--- src/rtl/fp_pkg.sv ---
// rtl/fp_pkg.sv - shared constants for the FP multiplier arbiter
// Purpose: FSM state encodings and IEEE754 single-precision constants
//          used by the arbiter and its helpers.
// Ports:   none (package).
package fp_pkg;

  localparam int FP_W = 32;

  // Quiet NaN returned when the multiplier never completes.
  localparam logic [FP_W-1:0] FP_QNAN = 32'h7FC00000;

  localparam logic [1:0] ST_IDLE  = 2'd0;
  localparam logic [1:0] ST_ISSUE = 2'd1;
  localparam logic [1:0] ST_WAIT  = 2'd2;
  localparam logic [1:0] ST_DRAIN = 2'd3;

endpackage

--- src/rtl/rr_pick.sv ---
// rtl/rr_pick.sv - combinational round-robin priority picker
// Purpose: returns the first set request bit searching upward from ptr_i+1
//          (mod N_REQ), so the last-served index becomes lowest priority.
// Ports:   req_i   - request vector
//          ptr_i   - index of the most recently granted requester
//          valid_o - at least one request is set
//          idx_o   - chosen requester index
module rr_pick
  import fp_pkg::*;
#(
  parameter int N_REQ = 4,
  parameter int IDX_W = $clog2(N_REQ)
) (
  input  logic [N_REQ-1:0] req_i,
  input  logic [IDX_W-1:0] ptr_i,
  output logic             valid_o,
  output logic [IDX_W-1:0] idx_o
);

  logic [IDX_W-1:0] cand;

  always_comb begin
    valid_o = 1'b0;
    idx_o   = '0;
    cand    = '0;
    // Scan from the farthest candidate back toward ptr+1 so the nearest
    // set bit is the one left standing.
    for (int k = N_REQ; k >= 1; k--) begin
      cand = IDX_W'((int'(ptr_i) + k) % N_REQ);
      if (req_i[cand]) begin
        valid_o = 1'b1;
        idx_o   = cand;
      end
    end
  end

endmodule

--- src/rtl/fp_mul_arbiter.sv ---
// rtl/fp_mul_arbiter.sv - round-robin arbiter sharing one FP multiplier
// Purpose: serialises N_REQ requesters onto a single ready/done multiplier,
//          returning each product with a one-cycle ack; a watchdog forces a
//          quiet-NaN completion and sets a sticky err if done never arrives.
// Ports:   clk, rst           - clock, async active-high reset
//          req, req_op1/op2   - per-requester level request and operands
//          ack, res           - one-hot completion pulse and held product
//          grant_id, busy     - requester being served, not-idle flag
//          err                - sticky watchdog flag
//          mul_ready/op1/op2  - start pulse and operands to multiplier
//          mul_res, mul_done  - multiplier result and completion (pulse/level)
module fp_mul_arbiter
  import fp_pkg::*;
#(
  parameter int N_REQ   = 4,
  parameter int TIMEOUT = 64,
  parameter int CNT_W   = 8
) (
  input  logic                     clk,
  input  logic                     rst,
  input  logic [N_REQ-1:0]         req,
  input  logic [N_REQ*FP_W-1:0]    req_op1,
  input  logic [N_REQ*FP_W-1:0]    req_op2,
  output logic [N_REQ-1:0]         ack,
  output logic [FP_W-1:0]          res,
  output logic [$clog2(N_REQ)-1:0] grant_id,
  output logic                     busy,
  output logic                     err,
  output logic                     mul_ready,
  output logic [FP_W-1:0]          mul_op1,
  output logic [FP_W-1:0]          mul_op2,
  input  logic [FP_W-1:0]          mul_res,
  input  logic                     mul_done
);

  localparam int IDX_W = $clog2(N_REQ);

  logic [1:0]       state_q, state_d;
  logic [IDX_W-1:0] ptr_q, ptr_d;
  logic [IDX_W-1:0] grant_q, grant_d;
  logic [N_REQ-1:0] ack_q, ack_d;
  logic [FP_W-1:0]  res_q, res_d;
  logic [FP_W-1:0]  op1_q, op1_d;
  logic [FP_W-1:0]  op2_q, op2_d;
  logic [CNT_W-1:0] wd_q, wd_d;
  logic             rdy_q, rdy_d;
  logic             busy_q, busy_d;
  logic             err_q, err_d;

  logic             pick_valid;
  logic [IDX_W-1:0] pick_idx;

  rr_pick #(.N_REQ(N_REQ), .IDX_W(IDX_W)) u_pick (
    .req_i   (req),
    .ptr_i   (ptr_q),
    .valid_o (pick_valid),
    .idx_o   (pick_idx)
  );

  always_comb begin
    state_d = state_q;
    ptr_d   = ptr_q;
    grant_d = grant_q;
    ack_d   = '0;
    res_d   = res_q;
    op1_d   = op1_q;
    op2_d   = op2_q;
    wd_d    = wd_q;
    rdy_d   = rdy_q;
    err_d   = err_q;
    case (state_q)
      ST_IDLE: begin
        if (pick_valid) begin
          grant_d = pick_idx;
          ptr_d   = pick_idx;
          op1_d   = req_op1[int'(pick_idx)*FP_W +: FP_W];
          op2_d   = req_op2[int'(pick_idx)*FP_W +: FP_W];
          rdy_d   = 1'b1;
          state_d = ST_ISSUE;
        end
      end
      ST_ISSUE: begin
        // A done still high from a previous level-held completion is
        // ignored here; WAIT only starts looking one cycle later.
        rdy_d   = 1'b0;
        wd_d    = '0;
        state_d = ST_WAIT;
      end
      ST_WAIT: begin
        // Done is tested first so a completion on the expiry cycle wins.
        if (mul_done) begin
          res_d          = mul_res;
          ack_d[grant_q] = 1'b1;
          state_d        = ST_DRAIN;
        end else if (TIMEOUT != 0 && wd_q == CNT_W'(TIMEOUT - 1)) begin
          res_d          = FP_QNAN;
          ack_d[grant_q] = 1'b1;
          err_d          = 1'b1;
          state_d        = ST_DRAIN;
        end else begin
          wd_d = wd_q + 1'b1;
        end
      end
      ST_DRAIN: begin
        // Hold here while done is still asserted so a level done cannot
        // complete a second time.
        if (!mul_done) begin
          state_d = ST_IDLE;
        end
      end
      default: state_d = ST_IDLE;
    endcase
    busy_d = (state_d != ST_IDLE);
  end

  always_ff @(posedge clk or posedge rst) begin
    if (rst) begin
      state_q <= ST_IDLE;
      ptr_q   <= IDX_W'(N_REQ - 1);
      grant_q <= '0;
      ack_q   <= '0;
      res_q   <= '0;
      op1_q   <= '0;
      op2_q   <= '0;
      wd_q    <= '0;
      rdy_q   <= 1'b0;
      busy_q  <= 1'b0;
      err_q   <= 1'b0;
    end else begin
      state_q <= state_d;
      ptr_q   <= ptr_d;
      grant_q <= grant_d;
      ack_q   <= ack_d;
      res_q   <= res_d;
      op1_q   <= op1_d;
      op2_q   <= op2_d;
      wd_q    <= wd_d;
      rdy_q   <= rdy_d;
      busy_q  <= busy_d;
      err_q   <= err_d;
    end
  end

  assign ack       = ack_q;
  assign res       = res_q;
  assign grant_id  = grant_q;
  assign busy      = busy_q;
  assign err       = err_q;
  assign mul_ready = rdy_q;
  assign mul_op1   = op1_q;
  assign mul_op2   = op2_q;

endmodule
--- config.mk ---
export PLATFORM = asap7
export DESIGN_NAME = fp_mul_arbiter
export DESIGN_NICKNAME = d
export VERILOG_FILES = /design/src/rtl/fp_pkg.sv /design/src/rtl/rr_pick.sv /design/src/rtl/fp_mul_arbiter.sv
export SDC_FILE = /design/constraint.sdc
export NUM_CORES = 1
export LEC_CHECK = 0
export BUFFER_PORTS_ARGS = -buffer_cell BUFx2_ASAP7_75t_R
export CORE_ASPECT_RATIO = 0.75
export CORE_UTILIZATION = 53
export CORNER = BC
export CTS_CLUSTER_DIAMETER = 20
export CTS_CLUSTER_SIZE = 28
export DETAILED_ROUTE_END_ITERATION = 8
export GPL_TIMING_DRIVEN = 1
export PLACE_DENSITY = 0.88
export SLEW_MARGIN = 20
export SYNTH_ARGS = -nofsm -noshare
export SYNTH_HDL_FRONTEND = slang
export SYNTH_HIERARCHICAL = 1
export SYNTH_MINIMUM_KEEP_SIZE = 0
export SYNTH_SLANG_ARGS = --single-unit
--- constraint.sdc ---
# times in ps, capacitances in fF
create_clock -name clk -period 880 [get_ports clk]
set_input_delay 264 -clock clk [delete_from_list [all_inputs] [get_ports clk]]
set_output_delay 264 -clock clk [all_outputs]
set_load 10 [all_outputs]
==> results of run 1 <==
Yosys cell counts (all sizes together) (2+ instances only):
| cell | n |
|---|---|
| OR4 | 4 |
| AND3 | 14 |
| AND5 | 3 |
| AO32 | 25 |
| NOR3 | 2 |
| AOI211 | 2 |
| OR3 | 69 |
| NOR2 | 2 |
| AOI21 | 16 |
| OR5 | 3 |
| AND4 | 2 |
| OR2 | 4 |
| NAND2 | 134 |
| OAI21 | 67 |
| INV | 262 |
| BUF | 72 |
| AND2 | 6 |
| DFFASRHQN | 117 |
| OA211 | 131 |
| OA21 | 2 |
| AO21 | 8 |
final timing paths:
path	start	end	slack, ps	cells after the start
min	mul_op1[5]	mul_op1[5]	38	1
max in group asynchronous	rst	ptr_q[1]	481	3
min reg2reg	mul_op1[5]	mul_op1[5]	38	1
max reg2reg	ptr_q[1]	mul_op1[12]	466	11
max	req[3]	mul_op1[12]	314	11
min in group asynchronous	rst	mul_op1[21]	234	2
registers in the layout, indices dropped and copies added, names as in the netlist:
register	cells
ack	4
busy	1
err	1
grant_id	2
mul_op1	32
mul_op2	32
mul_ready	1
ptr_q	2
res	32
state_q	2
wd_q	8
layer usage:
layer	share of wire [%]	vias up	global-route usage (%)
M1	-	3908	-
M2	30	5324	29.4
M3	44	965	25.2
M4	17	262	7.30
M5	8.8	0	7.31
M6	0	0	0
M7	0	-	0
worst max-delay path: stages:
cell     delay (ps)
BUFx2            15
INVx1            11
OR3x1            21
OA211x2          28
AOI21x1           9
BUFx3            40
INVx1            74
BUFx3            46
OA211x2          45
OR3x1            25
OAI21x1           7
power by group:
| part | switching [W] | internal (W) | leakage (nW) |
|---|---|---|---|
| clock | 0.0000982 | 0.000126 | 4.38 |
| sequential | 0.0000760 | 0.000332 | 13.4 |
| combinational | 0.000635 | 0.000354 | 57.4 |
cell families (layout without fill, tap and decap cells):
family,after synthesis,in the layout,synth area share (%)
buf+inv,334,702,15.1
compound gates,253,253,26.0
simple gates,244,244,19.4
flops,117,117,39.1
xor+xnor,2,2,0.283
other cells,1,117,0.0386
metrics by stage:
stage	hold WS (ps)	std cells	power (W)	setup slack, ps
6_report	38.0	1527	0.00162	314
5_1_grt	39.2	1527	0.00167	304
4_1_cts	38.3	1525	0.00162	327
3_5_place_dp	37.8	1493	0.00139	268
3_3_place_gp	37.6	1493	0.00138	272
2_1_floorplan	35.9	1067	0.00122	310
cell type report:
type                    instances  area, um^2  area share, %
clock buffers                  19        3.67           2.43
clock inverters                13        1.60           1.06
inverters                     262        11.5           7.59
multi-input cells             499        51.9           34.3
flip-flops and latches        117        44.4           29.3
well taps                      92        2.68           1.77
tie cells                     117        5.12           3.38
repair buffers                408        30.6           20.2
==> out/results.tsv, run 1 <==
stage	metric	value	unit
placement	dpl hpwl	2420	um
layout	commonest cells after routing, fill and taps aside	400 x BUFx2, 260 x INVx1, 134 x NAND2x1	
worst_setup_path	startpoint types	input port	
layout	share of layout cells above drive strength 1	41.5	%
sta	Clock Skews	4.29	ps
logic_synthesis	Synth Flop Type	DFFASRHQNx1	
placement	GPL Wtd Cong	0.582	
detailed_routing	M4 wire len	534	um
logic_synthesis	Synth top area share	39.1	%
power_and_ir_drop	power per cell area	10700	nW/um^2
detailed_routing	Avg Vias per Cell	6.85	
detailed_routing	Final ANT Viol Nets	0	
global_route	vias in the first global route	9649	
worst_setup_path	CP Class	in -> reg	
die	die area	277	um^2
job	max-capacitance violation count	0	
detailed_routing	DR WL/cell	2.07	um
logic_synthesis	Async S/R FF share, synth	100	%
clock_network	Setup Fix Bufs, Post-CTS	0	
clock_network	worst-skew pair later-pin latency	62	ps
logic_synthesis	Synth Cell Area	113	um^2
worst_setup_path	CP arrival	608	ps
logic_synthesis	Seq cells post-synth	117	
die	Die Ht	14.7	um
logic_synthesis	Synth Warn #	33	
logic_synthesis	Synth area leaders	DFFASRHQNx1 39%, OA211x2 13%, NAND2x1 10%	
detailed_routing	via count	10459	
layout	# diodes	0	
layout	post-route cell area	151	um^2
layout	fillers	1108	
sta	worst rel slew slack	34.2	%
sta	Finish-stage setup viols	0	
logic_synthesis	post-synthesis sequential area ratio	39.1	%
worst_setup_path	maximum fanout along the worst path	65	
logic_synthesis	Synth area leader	DFFASRHQNx1	
detailed_routing	Iter 0 DRT Violations	277	
sta	final worst path period share	64.3	%
logic_synthesis	Distinct cells, synth	35	
worst_setup_path	CP required	922	ps
clock_network	Root Driver	BUFx4	
sta	RSZ-0062 raised after global routing	no	
power_and_ir_drop	Leak Pwr	75.3	nW
clock_network	Post-CTS Resized	0	
min_path	Hold Crit Class	reg -> reg	
clock_network	CTS max path bufs	2	
sta	final hold violations	0	
detailed_routing	Routed M3 length	1390	um
sta	fmax	1.77	GHz
global_route	Total GRT Usage	13.9	%
layout	post-layout net count	1717	
placement	# port buffers	399	
layout	commonest non-fill, non-tap cell in the layout	BUFx2	
global_route	first-pass GRT wire length	4880	um
die	width of the die	18.9	um
worst_setup_path	Worst setup EP type	register	
global_route	largest net degree at the start of global routing	88	
run_status	status	finished, final reports clean	
sta	Slew Limit Fails	0	
clock_network	CTS tree	built	
placement	Placement Cell Area	145	um^2
die	Cell Rows	46	
logic_synthesis	Syn Area/Cell	0.119	um^2
die	Initial Utilization	54.2	%
logic_synthesis	Synth Instances	951	
detailed_routing	first-pass detailed-route iteration total	4	
sta	worst-margin pin slew	211	ps
layout	Core Util, Final	72.3	%
detailed_routing	detailed-route wire length	3170	um
layout	P&R area growth vs syn	33.5	%
sta	fin crit period	566	ps
clock_network	Num CTS Buffers	17	
sta	Fin Setup TNS	0	ps
detailed_routing	# DRC	0	
power_and_ir_drop	worst vdd ir	0.00274	V
global_route	grt ovf	0	
clock_network	Worst-path clk slew	11	ps
die	Placeable Area	209	um^2
die	IO Pins	400	
clock_network	hold-fix buffers at CTS	0	
clock_network	clock sinks	117	
clock_network	H-tree Lvls	4	
detailed_routing	DRT M2 WL	966	um
(Power assumes the default switching activity.)
==> run 2, diff against run 1 <==
--- a/config.mk
+++ b/config.mk
@@ -7,13 +7,13 @@
 export LEC_CHECK = 0
 export BUFFER_PORTS_ARGS = -buffer_cell BUFx2_ASAP7_75t_R
 export CORE_ASPECT_RATIO = 0.75
-export CORE_UTILIZATION = 53
+export CORE_UTILIZATION = 45
 export CORNER = BC
 export CTS_CLUSTER_DIAMETER = 20
 export CTS_CLUSTER_SIZE = 28
 export DETAILED_ROUTE_END_ITERATION = 8
 export GPL_TIMING_DRIVEN = 1
-export PLACE_DENSITY = 0.88
+export PLACE_DENSITY = 0.8
 export SLEW_MARGIN = 20
 export SYNTH_ARGS = -nofsm -noshare
 export SYNTH_HDL_FRONTEND = slang
==> constraint.sdc (replaced) <==
# times in ps, capacitances in fF
create_clock -name clk -period 480 [get_ports clk]
set_input_delay 144 -clock clk [delete_from_list [all_inputs] [get_ports clk]]
set_output_delay 144 -clock clk [all_outputs]
set_load 10 [all_outputs]
==> run 2 against run 1 <==
Compared with the run above:
- sequential share of layout area fell by 0.30 points
- register-to-register slack got worse by 310 ps
- non-clock buffer count rose by 5
- clock power increased by 87%
- clock-buffer cell count fell by 2
- hold slack got worse by 0.11 ps
- via count is 1.2% lower
- final area up 1.0%
- global-route usage down 1.8 points
- first-iteration DRC count up 6.9%
- largest power group unchanged
==> out/results.tsv, run 2 (synthesized netlist as in run 1, its figures left out) <==
stage	metric	value	unit	change
sta	Finish-stage setup viols	0		unchanged
layout	commonest cells after routing, fill and taps aside	399 x BUFx2, 260 x INVx1, 134 x NAND2x1		
worst_setup_path	Critical Path Start	req[3]		
die	die area	320	um^2	+16%
die	Die Ht	15.7	um	+7.4%
power_and_ir_drop	Leak Pwr	75.4	nW	+0.18%
placement	dpl hpwl	2530	um	+4.5%
sta	final worst path period share	74.0	%	
worst_setup_path	RR Endpoint	mul_op1[21]		
worst_setup_path	R2R cell count	9		-2
power_and_ir_drop	worst vdd ir	0.00548	V	+100%
worst_setup_path	CP required	523	ps	-399 ps
worst_setup_path	Worst setup EP type	register		
layout	post-layout net count	1722		+0.29%
detailed_routing	via count	10330		-1.2%
sta	Slew Limit Fails	0		unchanged
worst_setup_path	CP arrival	399	ps	-209 ps
detailed_routing	first-pass detailed-route iteration total	4		unchanged
sta	fmax	2.81	GHz	
clock_network	Post-CTS Resized	0		unchanged
worst_setup_path	CP Class	in -> reg		
clock_network	Worst-path clk slew	12	ps	about the same
placement	Place WS	84.8	ps	-183 ps
sta	Fin Setup TNS	0	ps	unchanged
sta	worst-margin pin slew	192	ps	-18.7 ps
clock_network	worst-skew pair later-pin latency	62	ps	about the same
clock_network	Root Driver	BUFx4		
min_path	Hold Path Depth	1		unchanged
detailed_routing	DR WL/cell	2.11	um	+1.7%
global_route	grt ovf	0		unchanged
clock_network	CTS tree	built		
min_path	Hold Crit Class	reg -> reg		
global_route	Total GRT Usage	12.2	%	-1.8 points
global_route	first-pass GRT wire length	4930	um	+1.0%
detailed_routing	detailed-route wire length	3250	um	+2.6%
sta	Final WS setup	125	ps	-190 ps
sta	RSZ-0062 raised after global routing	no		
layout	post-route cell area	153	um^2	+1.0%
layout	# diodes	0		unchanged
clock_network	Setup Fix Bufs, Post-CTS	0		unchanged
die	IO Pins	400		unchanged
clock_network	Num CTS Buffers	17		unchanged
global_route	vias in the first global route	9511		-1.4%
clock_network	hold-fix buffers at CTS	0		unchanged
min_path	Hold Crit Start	mul_op1[29]		
detailed_routing	Final ANT Viol Nets	0		unchanged
die	Initial Utilization	46.0	%	-8.2 points
placement	Placement Cell Area	147	um^2	+1.0%
detailed_routing	Avg Vias per Cell	6.71		-2.1%
sta	worst rel slew slack	40.0	%	+5.8 points
layout	share of layout cells above drive strength 1	41.7	%	+0.20 points
sta	final hold violations	0		unchanged
worst_setup_path	worst r2r src	ptr_q[1]		
layout	commonest non-fill, non-tap cell in the layout	BUFx2		
min_path	Hold Path End	mul_op1[29]		
sta	hold_ws	37.9	ps	-0.105 ps
clock_network	CTS max path bufs	2		unchanged
clock_network	H-tree Lvls	4		unchanged
placement	# port buffers	399		unchanged
worst_setup_path	startpoint types	input port		
global_route	largest net degree at the start of global routing	83		-5.7%
run_status	status	finished, final reports clean		
worst_setup_path	R2R Setup Slk	156	ps	-309 ps
die	Cell Rows	50		+8.7%
layout	P&R area growth vs syn	34.9	%	
die	Placeable Area	246	um^2	+18%
detailed_routing	Iter 0 DRT Violations	296		+6.9%
detailed_routing	# DRC	0		unchanged
sta	Clock Skews	3.73	ps	-0.566 ps
power_and_ir_drop	power per cell area	19600	nW/um^2	+83%
job	max-capacitance violation count	0		unchanged
worst_setup_path	maximum fanout along the worst path	82		+26%
sta	fin crit period	355	ps	
die	width of the die	20.3	um	+7.6%
layout	fillers	1370		+24%
clock_network	clock sinks	117		unchanged
power_and_ir_drop	total power draw	0.00299	W	+85%
placement	GPL Wtd Cong	0.581		about the same
run 2: changes by cell type in the layout (fill, tap and decap cells not counted):
cell / change
INVx3: -3
BUFx3: +6
BUFx16f: -2
INVx5: +3
BUFx2: -1
BUFx24: +2
BUFx6f: -1
BUFx12: -1
CKINVDCx6p67: +3
INVx4: -1
run 2: worst max-delay path, stage by stage:
cell	delay, ps
BUFx2	15
AND2x2	17
AO21x1	15
AO32x1	21
AO21x2	43
BUFx24	36
OA211x2	39
OR3x1	24
OAI21x1	7
run 2: layer usage:
metal / vias up / global-route usage, % / routed length [um]
M7: - / 0 / 0
M6: 0 / 0 / 0
M5: 2 / 4.45 / 203
M4: 194 / 8.41 / 682
M3: 974 / 21.1 / 1360
M2: 5242 / 26.5 / 1010
M1: 3918 / - / -
run 2: how the worst max path moves through the flow:
stage | to
final | mul_op2[25]
after global routing | mul_op1[21]
after CTS | mul_op2[12]
after detailed placement | mul_op2[12]
after global placement | mul_op1[26]
after floorplan | ptr_q[0]
run 2: where the power goes:
part	total, W	internal, W	switching [W]
clock network	0.000419	0.000222	0.000197
registers	0.000744	0.000608	0.000136
logic	0.00183	0.000661	0.00117
total	0.00299	0.00149	0.00150
run 2: layout make-up:
cell class	count	area, um^2	share of cell area (%)
clock buffers	17	3.37	2.20
clock inverters	15	2.65	1.73
inverters	262	11.5	7.51
multi-input cells	499	51.9	33.9
flip-flops and latches	117	44.4	29.0
well taps	100	2.92	1.91
tie cells	117	5.12	3.35
repair buffers	413	31.2	20.4
run 2: metrics by stage:
stage | util, % | instances
after floorplan | - | 1067
after global placement | 59.6 | 1508
after detailed placement | 59.6 | 1508
after CTS | 62.1 | 1540
after global routing | 62.1 | 1540
final | 62.1 | 1540
==> run 3, diff against run 2 <==
--- a/config.mk
+++ b/config.mk
@@ -5,6 +5,7 @@
 export SDC_FILE = /design/constraint.sdc
 export NUM_CORES = 1
 export LEC_CHECK = 0
+export ABC_AREA = 1
 export BUFFER_PORTS_ARGS = -buffer_cell BUFx2_ASAP7_75t_R
 export CORE_ASPECT_RATIO = 0.75
 export CORE_UTILIZATION = 45
==> constraint.sdc (replaced) <==
# times in ps, capacitances in fF
create_clock -name clk -period 290 [get_ports clk]
set_input_delay 87 -clock clk [delete_from_list [all_inputs] [get_ports clk]]
set_output_delay 87 -clock clk [all_outputs]
set_load 10 [all_outputs]
==> run 3 against run 2 <==
Compared with the run above:
- sequential share of layout area fell by 0.78 points
- area after synthesis unchanged
- critical path depth rose by 4
- hold slack got worse by 2.8 ps
- worst setup slack worse by 120 ps
- wire length up 1.4%
- non-clock buffer count increased by 37
- first-iteration DRC count shrank 47%
- via count is essentially flat
- critical endpoint is now mul_op2[26]
- largest cell class unchanged
==> out/results.tsv, run 3 <==
stage	metric	value	unit	change
detailed_routing	DR WL/cell	2.21	um	+4.8%
logic_synthesis	top post-synthesis cells by count	266 x OA21x2, 144 x OAI21x1, 128 x INVx1, 117 x DFFASRHQNx1, 46 x BUFx2		
detailed_routing	DRT M2 WL	1120	um	+11%
sta	fmax	3.46	GHz	
global_route	Total GRT Usage	12.2	%	+0.083 points
worst_setup_path	delay-heaviest family, CP	compound AO/OA/AOI/OAI gates		
job	max-capacitance violation count	0		unchanged
clock_network	worst-skew pair later-pin latency	62	ps	about the same
layout	commonest cells after routing, fill and taps aside	399 x BUFx2, 266 x OA21x2, 144 x OAI21x1		
logic_synthesis	Async S/R FF share, synth	100	%	unchanged
clock_network	Num CTS Buffers	17		unchanged
layout	share of layout cells above drive strength 1	55.8	%	+14 points
logic_synthesis	post-synthesis sequential area ratio	39.1	%	unchanged
die	Die Ht	15.7	um	unchanged
worst_setup_path	RR Endpoint	mul_op2[26]		
sta	worst rel slew slack	57.5	%	+17 points
die	IO Pins	400		unchanged
detailed_routing	Avg Vias per Cell	6.94		+3.4%
global_route	vias in the first global route	9665		+1.6%
layout	commonest non-fill, non-tap cell in the layout	BUFx2		
clock_network	clock sinks	117		unchanged
worst_setup_path	most frequent CP cell	OAI21x1		
die	die area	320	um^2	unchanged
logic_synthesis	Seq cells post-synth	117		unchanged
placement	# port buffers	399		unchanged
global_route	largest net degree at the start of global routing	40		-52%
layout	Core Util, Final	63.8	%	+1.7 points
worst_setup_path	R2R cell count	13		+4
sta	final hold violations	0		unchanged
worst_setup_path	CP max-delay cell	DFFASRHQNx1		
sta	fin crit period	289	ps	
die	Initial Utilization	46.0	%	unchanged
worst_setup_path	Worst setup EP type	register		
sta	Clock Skews	4.40	ps	+0.676 ps
clock_network	CTS max path bufs	2		unchanged
worst_setup_path	maximum fanout along the worst path	35		-57%
worst_setup_path	crit-path cells	INVx2, BUFx6f, XNOR2x2, NOR2x1, NOR2x1, OAI21x1, NAND2x1, NAND2x2, BUFx10, OA21x2, OA21x2, OAI21x1, OAI21x1		
logic_synthesis	Synth top area share	39.1	%	unchanged
sta	Finish-stage setup viols	0		unchanged
clock_network	H-tree Lvls	4		unchanged
die	Cell Rows	50		unchanged
sta	Final WS setup	1.38	ps	-123 ps
detailed_routing	detailed-route wire length	3300	um	+1.4%
min_path	Hold Path Depth	2		+1
worst_setup_path	R2R Setup Slk	1	ps	-155 ps
clock_network	CTS tree	built		
detailed_routing	via count	10336		+0.058%
min_path	Hold Path End	err		
logic_synthesis	Synth Warn #	33		unchanged
sta	Slew Limit Fails	0		unchanged
logic_synthesis	Synth area leaders	DFFASRHQNx1 39%, OA21x2 24%, OAI21x1 15%		
detailed_routing	first-pass detailed-route iteration total	4		unchanged
logic_synthesis	Synth Flop Type	DFFASRHQNx1		
logic_synthesis	top-count cell post-synth	OA21x2		
worst_setup_path	CP required	335	ps	-189 ps
global_route	first-pass GRT wire length	5010	um	+1.6%
die	width of the die	20.3	um	unchanged
clock_network	hold-fix buffers at CTS	0		unchanged
sta	worst-margin pin slew	136	ps	-55.8 ps
placement	dpl hpwl	2640	um	+4.4%
min_path	Hold Crit Class	in -> reg		
logic_synthesis	Syn Area/Cell	0.132	um^2	+11%
logic_synthesis	Synth area leader	DFFASRHQNx1		
detailed_routing	# DRC	0		unchanged
layout	post-layout net count	1672		-2.9%
logic_synthesis	Synth Cell Area	113	um^2	unchanged
detailed_routing	Routed M3 length	1400	um	+3.3%
logic_synthesis	Distinct cells, synth	30		-14%
worst_setup_path	startpoint types	register		
sta	RSZ-0062 raised after global routing	yes		
worst_setup_path	CP Class	reg -> reg		
placement	GPL Wtd Cong	0.603		+3.7%
placement	Place WS	-24.3	ps	-109 ps
worst_setup_path	Crit path buffers/inverters	3		+1
worst_setup_path	worst r2r src	ptr_q[0]		
worst_setup_path	CP arrival	333	ps	-65 ps
min_path	Hold Crit Start	mul_done		
layout	P&R area growth vs syn	38.6	%	
logic_synthesis	Synth Instances	856		-10%
layout	# diodes	0		unchanged
detailed_routing	Final ANT Viol Nets	0		unchanged
detailed_routing	Iter 0 DRT Violations	158		-47%
sta	Fin Setup TNS	0	ps	unchanged
clock_network	Root Driver	BUFx4		
die	Placeable Area	246	um^2	unchanged
global_route	grt ovf	0		unchanged
clock_network	Worst-path clk slew	12	ps	about the same
detailed_routing	M4 wire len	540	um	-21%
worst_setup_path	slowest stage delay, CP	42	ps	about the same
sta	final worst path period share	99.5	%	
run_status	status	finished, final reports clean		
run 3: worst max-delay path by stage:
stage | cells after the start | startpoint | slack (ps) | endpoint
floorplan | 14 | req[1] | 8 | mul_op1[31]
CTS | 13 | ptr_q[0] | 4 | mul_op2[12]
finish | 13 | ptr_q[0] | 1 | mul_op2[26]
detailed placement | 14 | req[2] | -24 | mul_op2[1]
global route | 13 | ptr_q[0] | -2 | mul_op1[27]
global placement | 14 | req[1] | -20 | grant_id[0]
run 3: timing repair:
action / CTS / global route
endpoints found under the setup margin: 1 / 64
setup buffers: 0 / 4
pin swaps: 0 / 3
resized for setup: 1 / 14
run 3: logic make-up (layout without fill, tap and decap cells):
logic type | Yosys count | in the layout | share of synthesized area [%]
compound gates | 450 | 450 | 42.9
buf+inv | 197 | 615 | 10.0
simple gates | 88 | 88 | 7.48
other cells | 1 | 117 | 0.0386
xor+xnor | 3 | 3 | 0.424
flops | 117 | 117 | 39.1
run 3: final cells by class:
type | instances | area (um^2)
Clock buffer | 22 | 4.42
Clock inverter | 10 | 1.40
Fill cell | 1365 | 89.2
Inverter | 133 | 6.12
Multi-Input combinational cell | 541 | 57.7
Sequential cell | 117 | 44.4
Tap cell | 100 | 2.92
Tie cell | 117 | 5.12
Timing Repair Buffer | 450 | 35.2
run 3: per-layer routing:
| metal | vias to the layer above | global-route usage, % | share of wire, % |
|---|---|---|---|
| M6 | 0 | 0 | 0 |
| M7 | - | 0 | 0 |
| M1 | 3803 | - | - |
| M4 | 250 | 5.74 | 16 |
| M2 | 5405 | 28.3 | 34 |
| M5 | 2 | 4.36 | 7.0 |
| M3 | 876 | 22.2 | 43 |
run 3: through the flow:
step	hold WS [ps]	cell area, um^2	instances
final	35.0	157	1490
after CTS	33.1	156	1486
after floorplan	35.7	118	972
after global routing	32.0	157	1490
after global placement	37.7	151	1454
after detailed placement	38.0	151	1454
Power of run 3 is not shown: default switching activity piles up to over one toggle a cycle in this logic, so the estimate is an artifact.
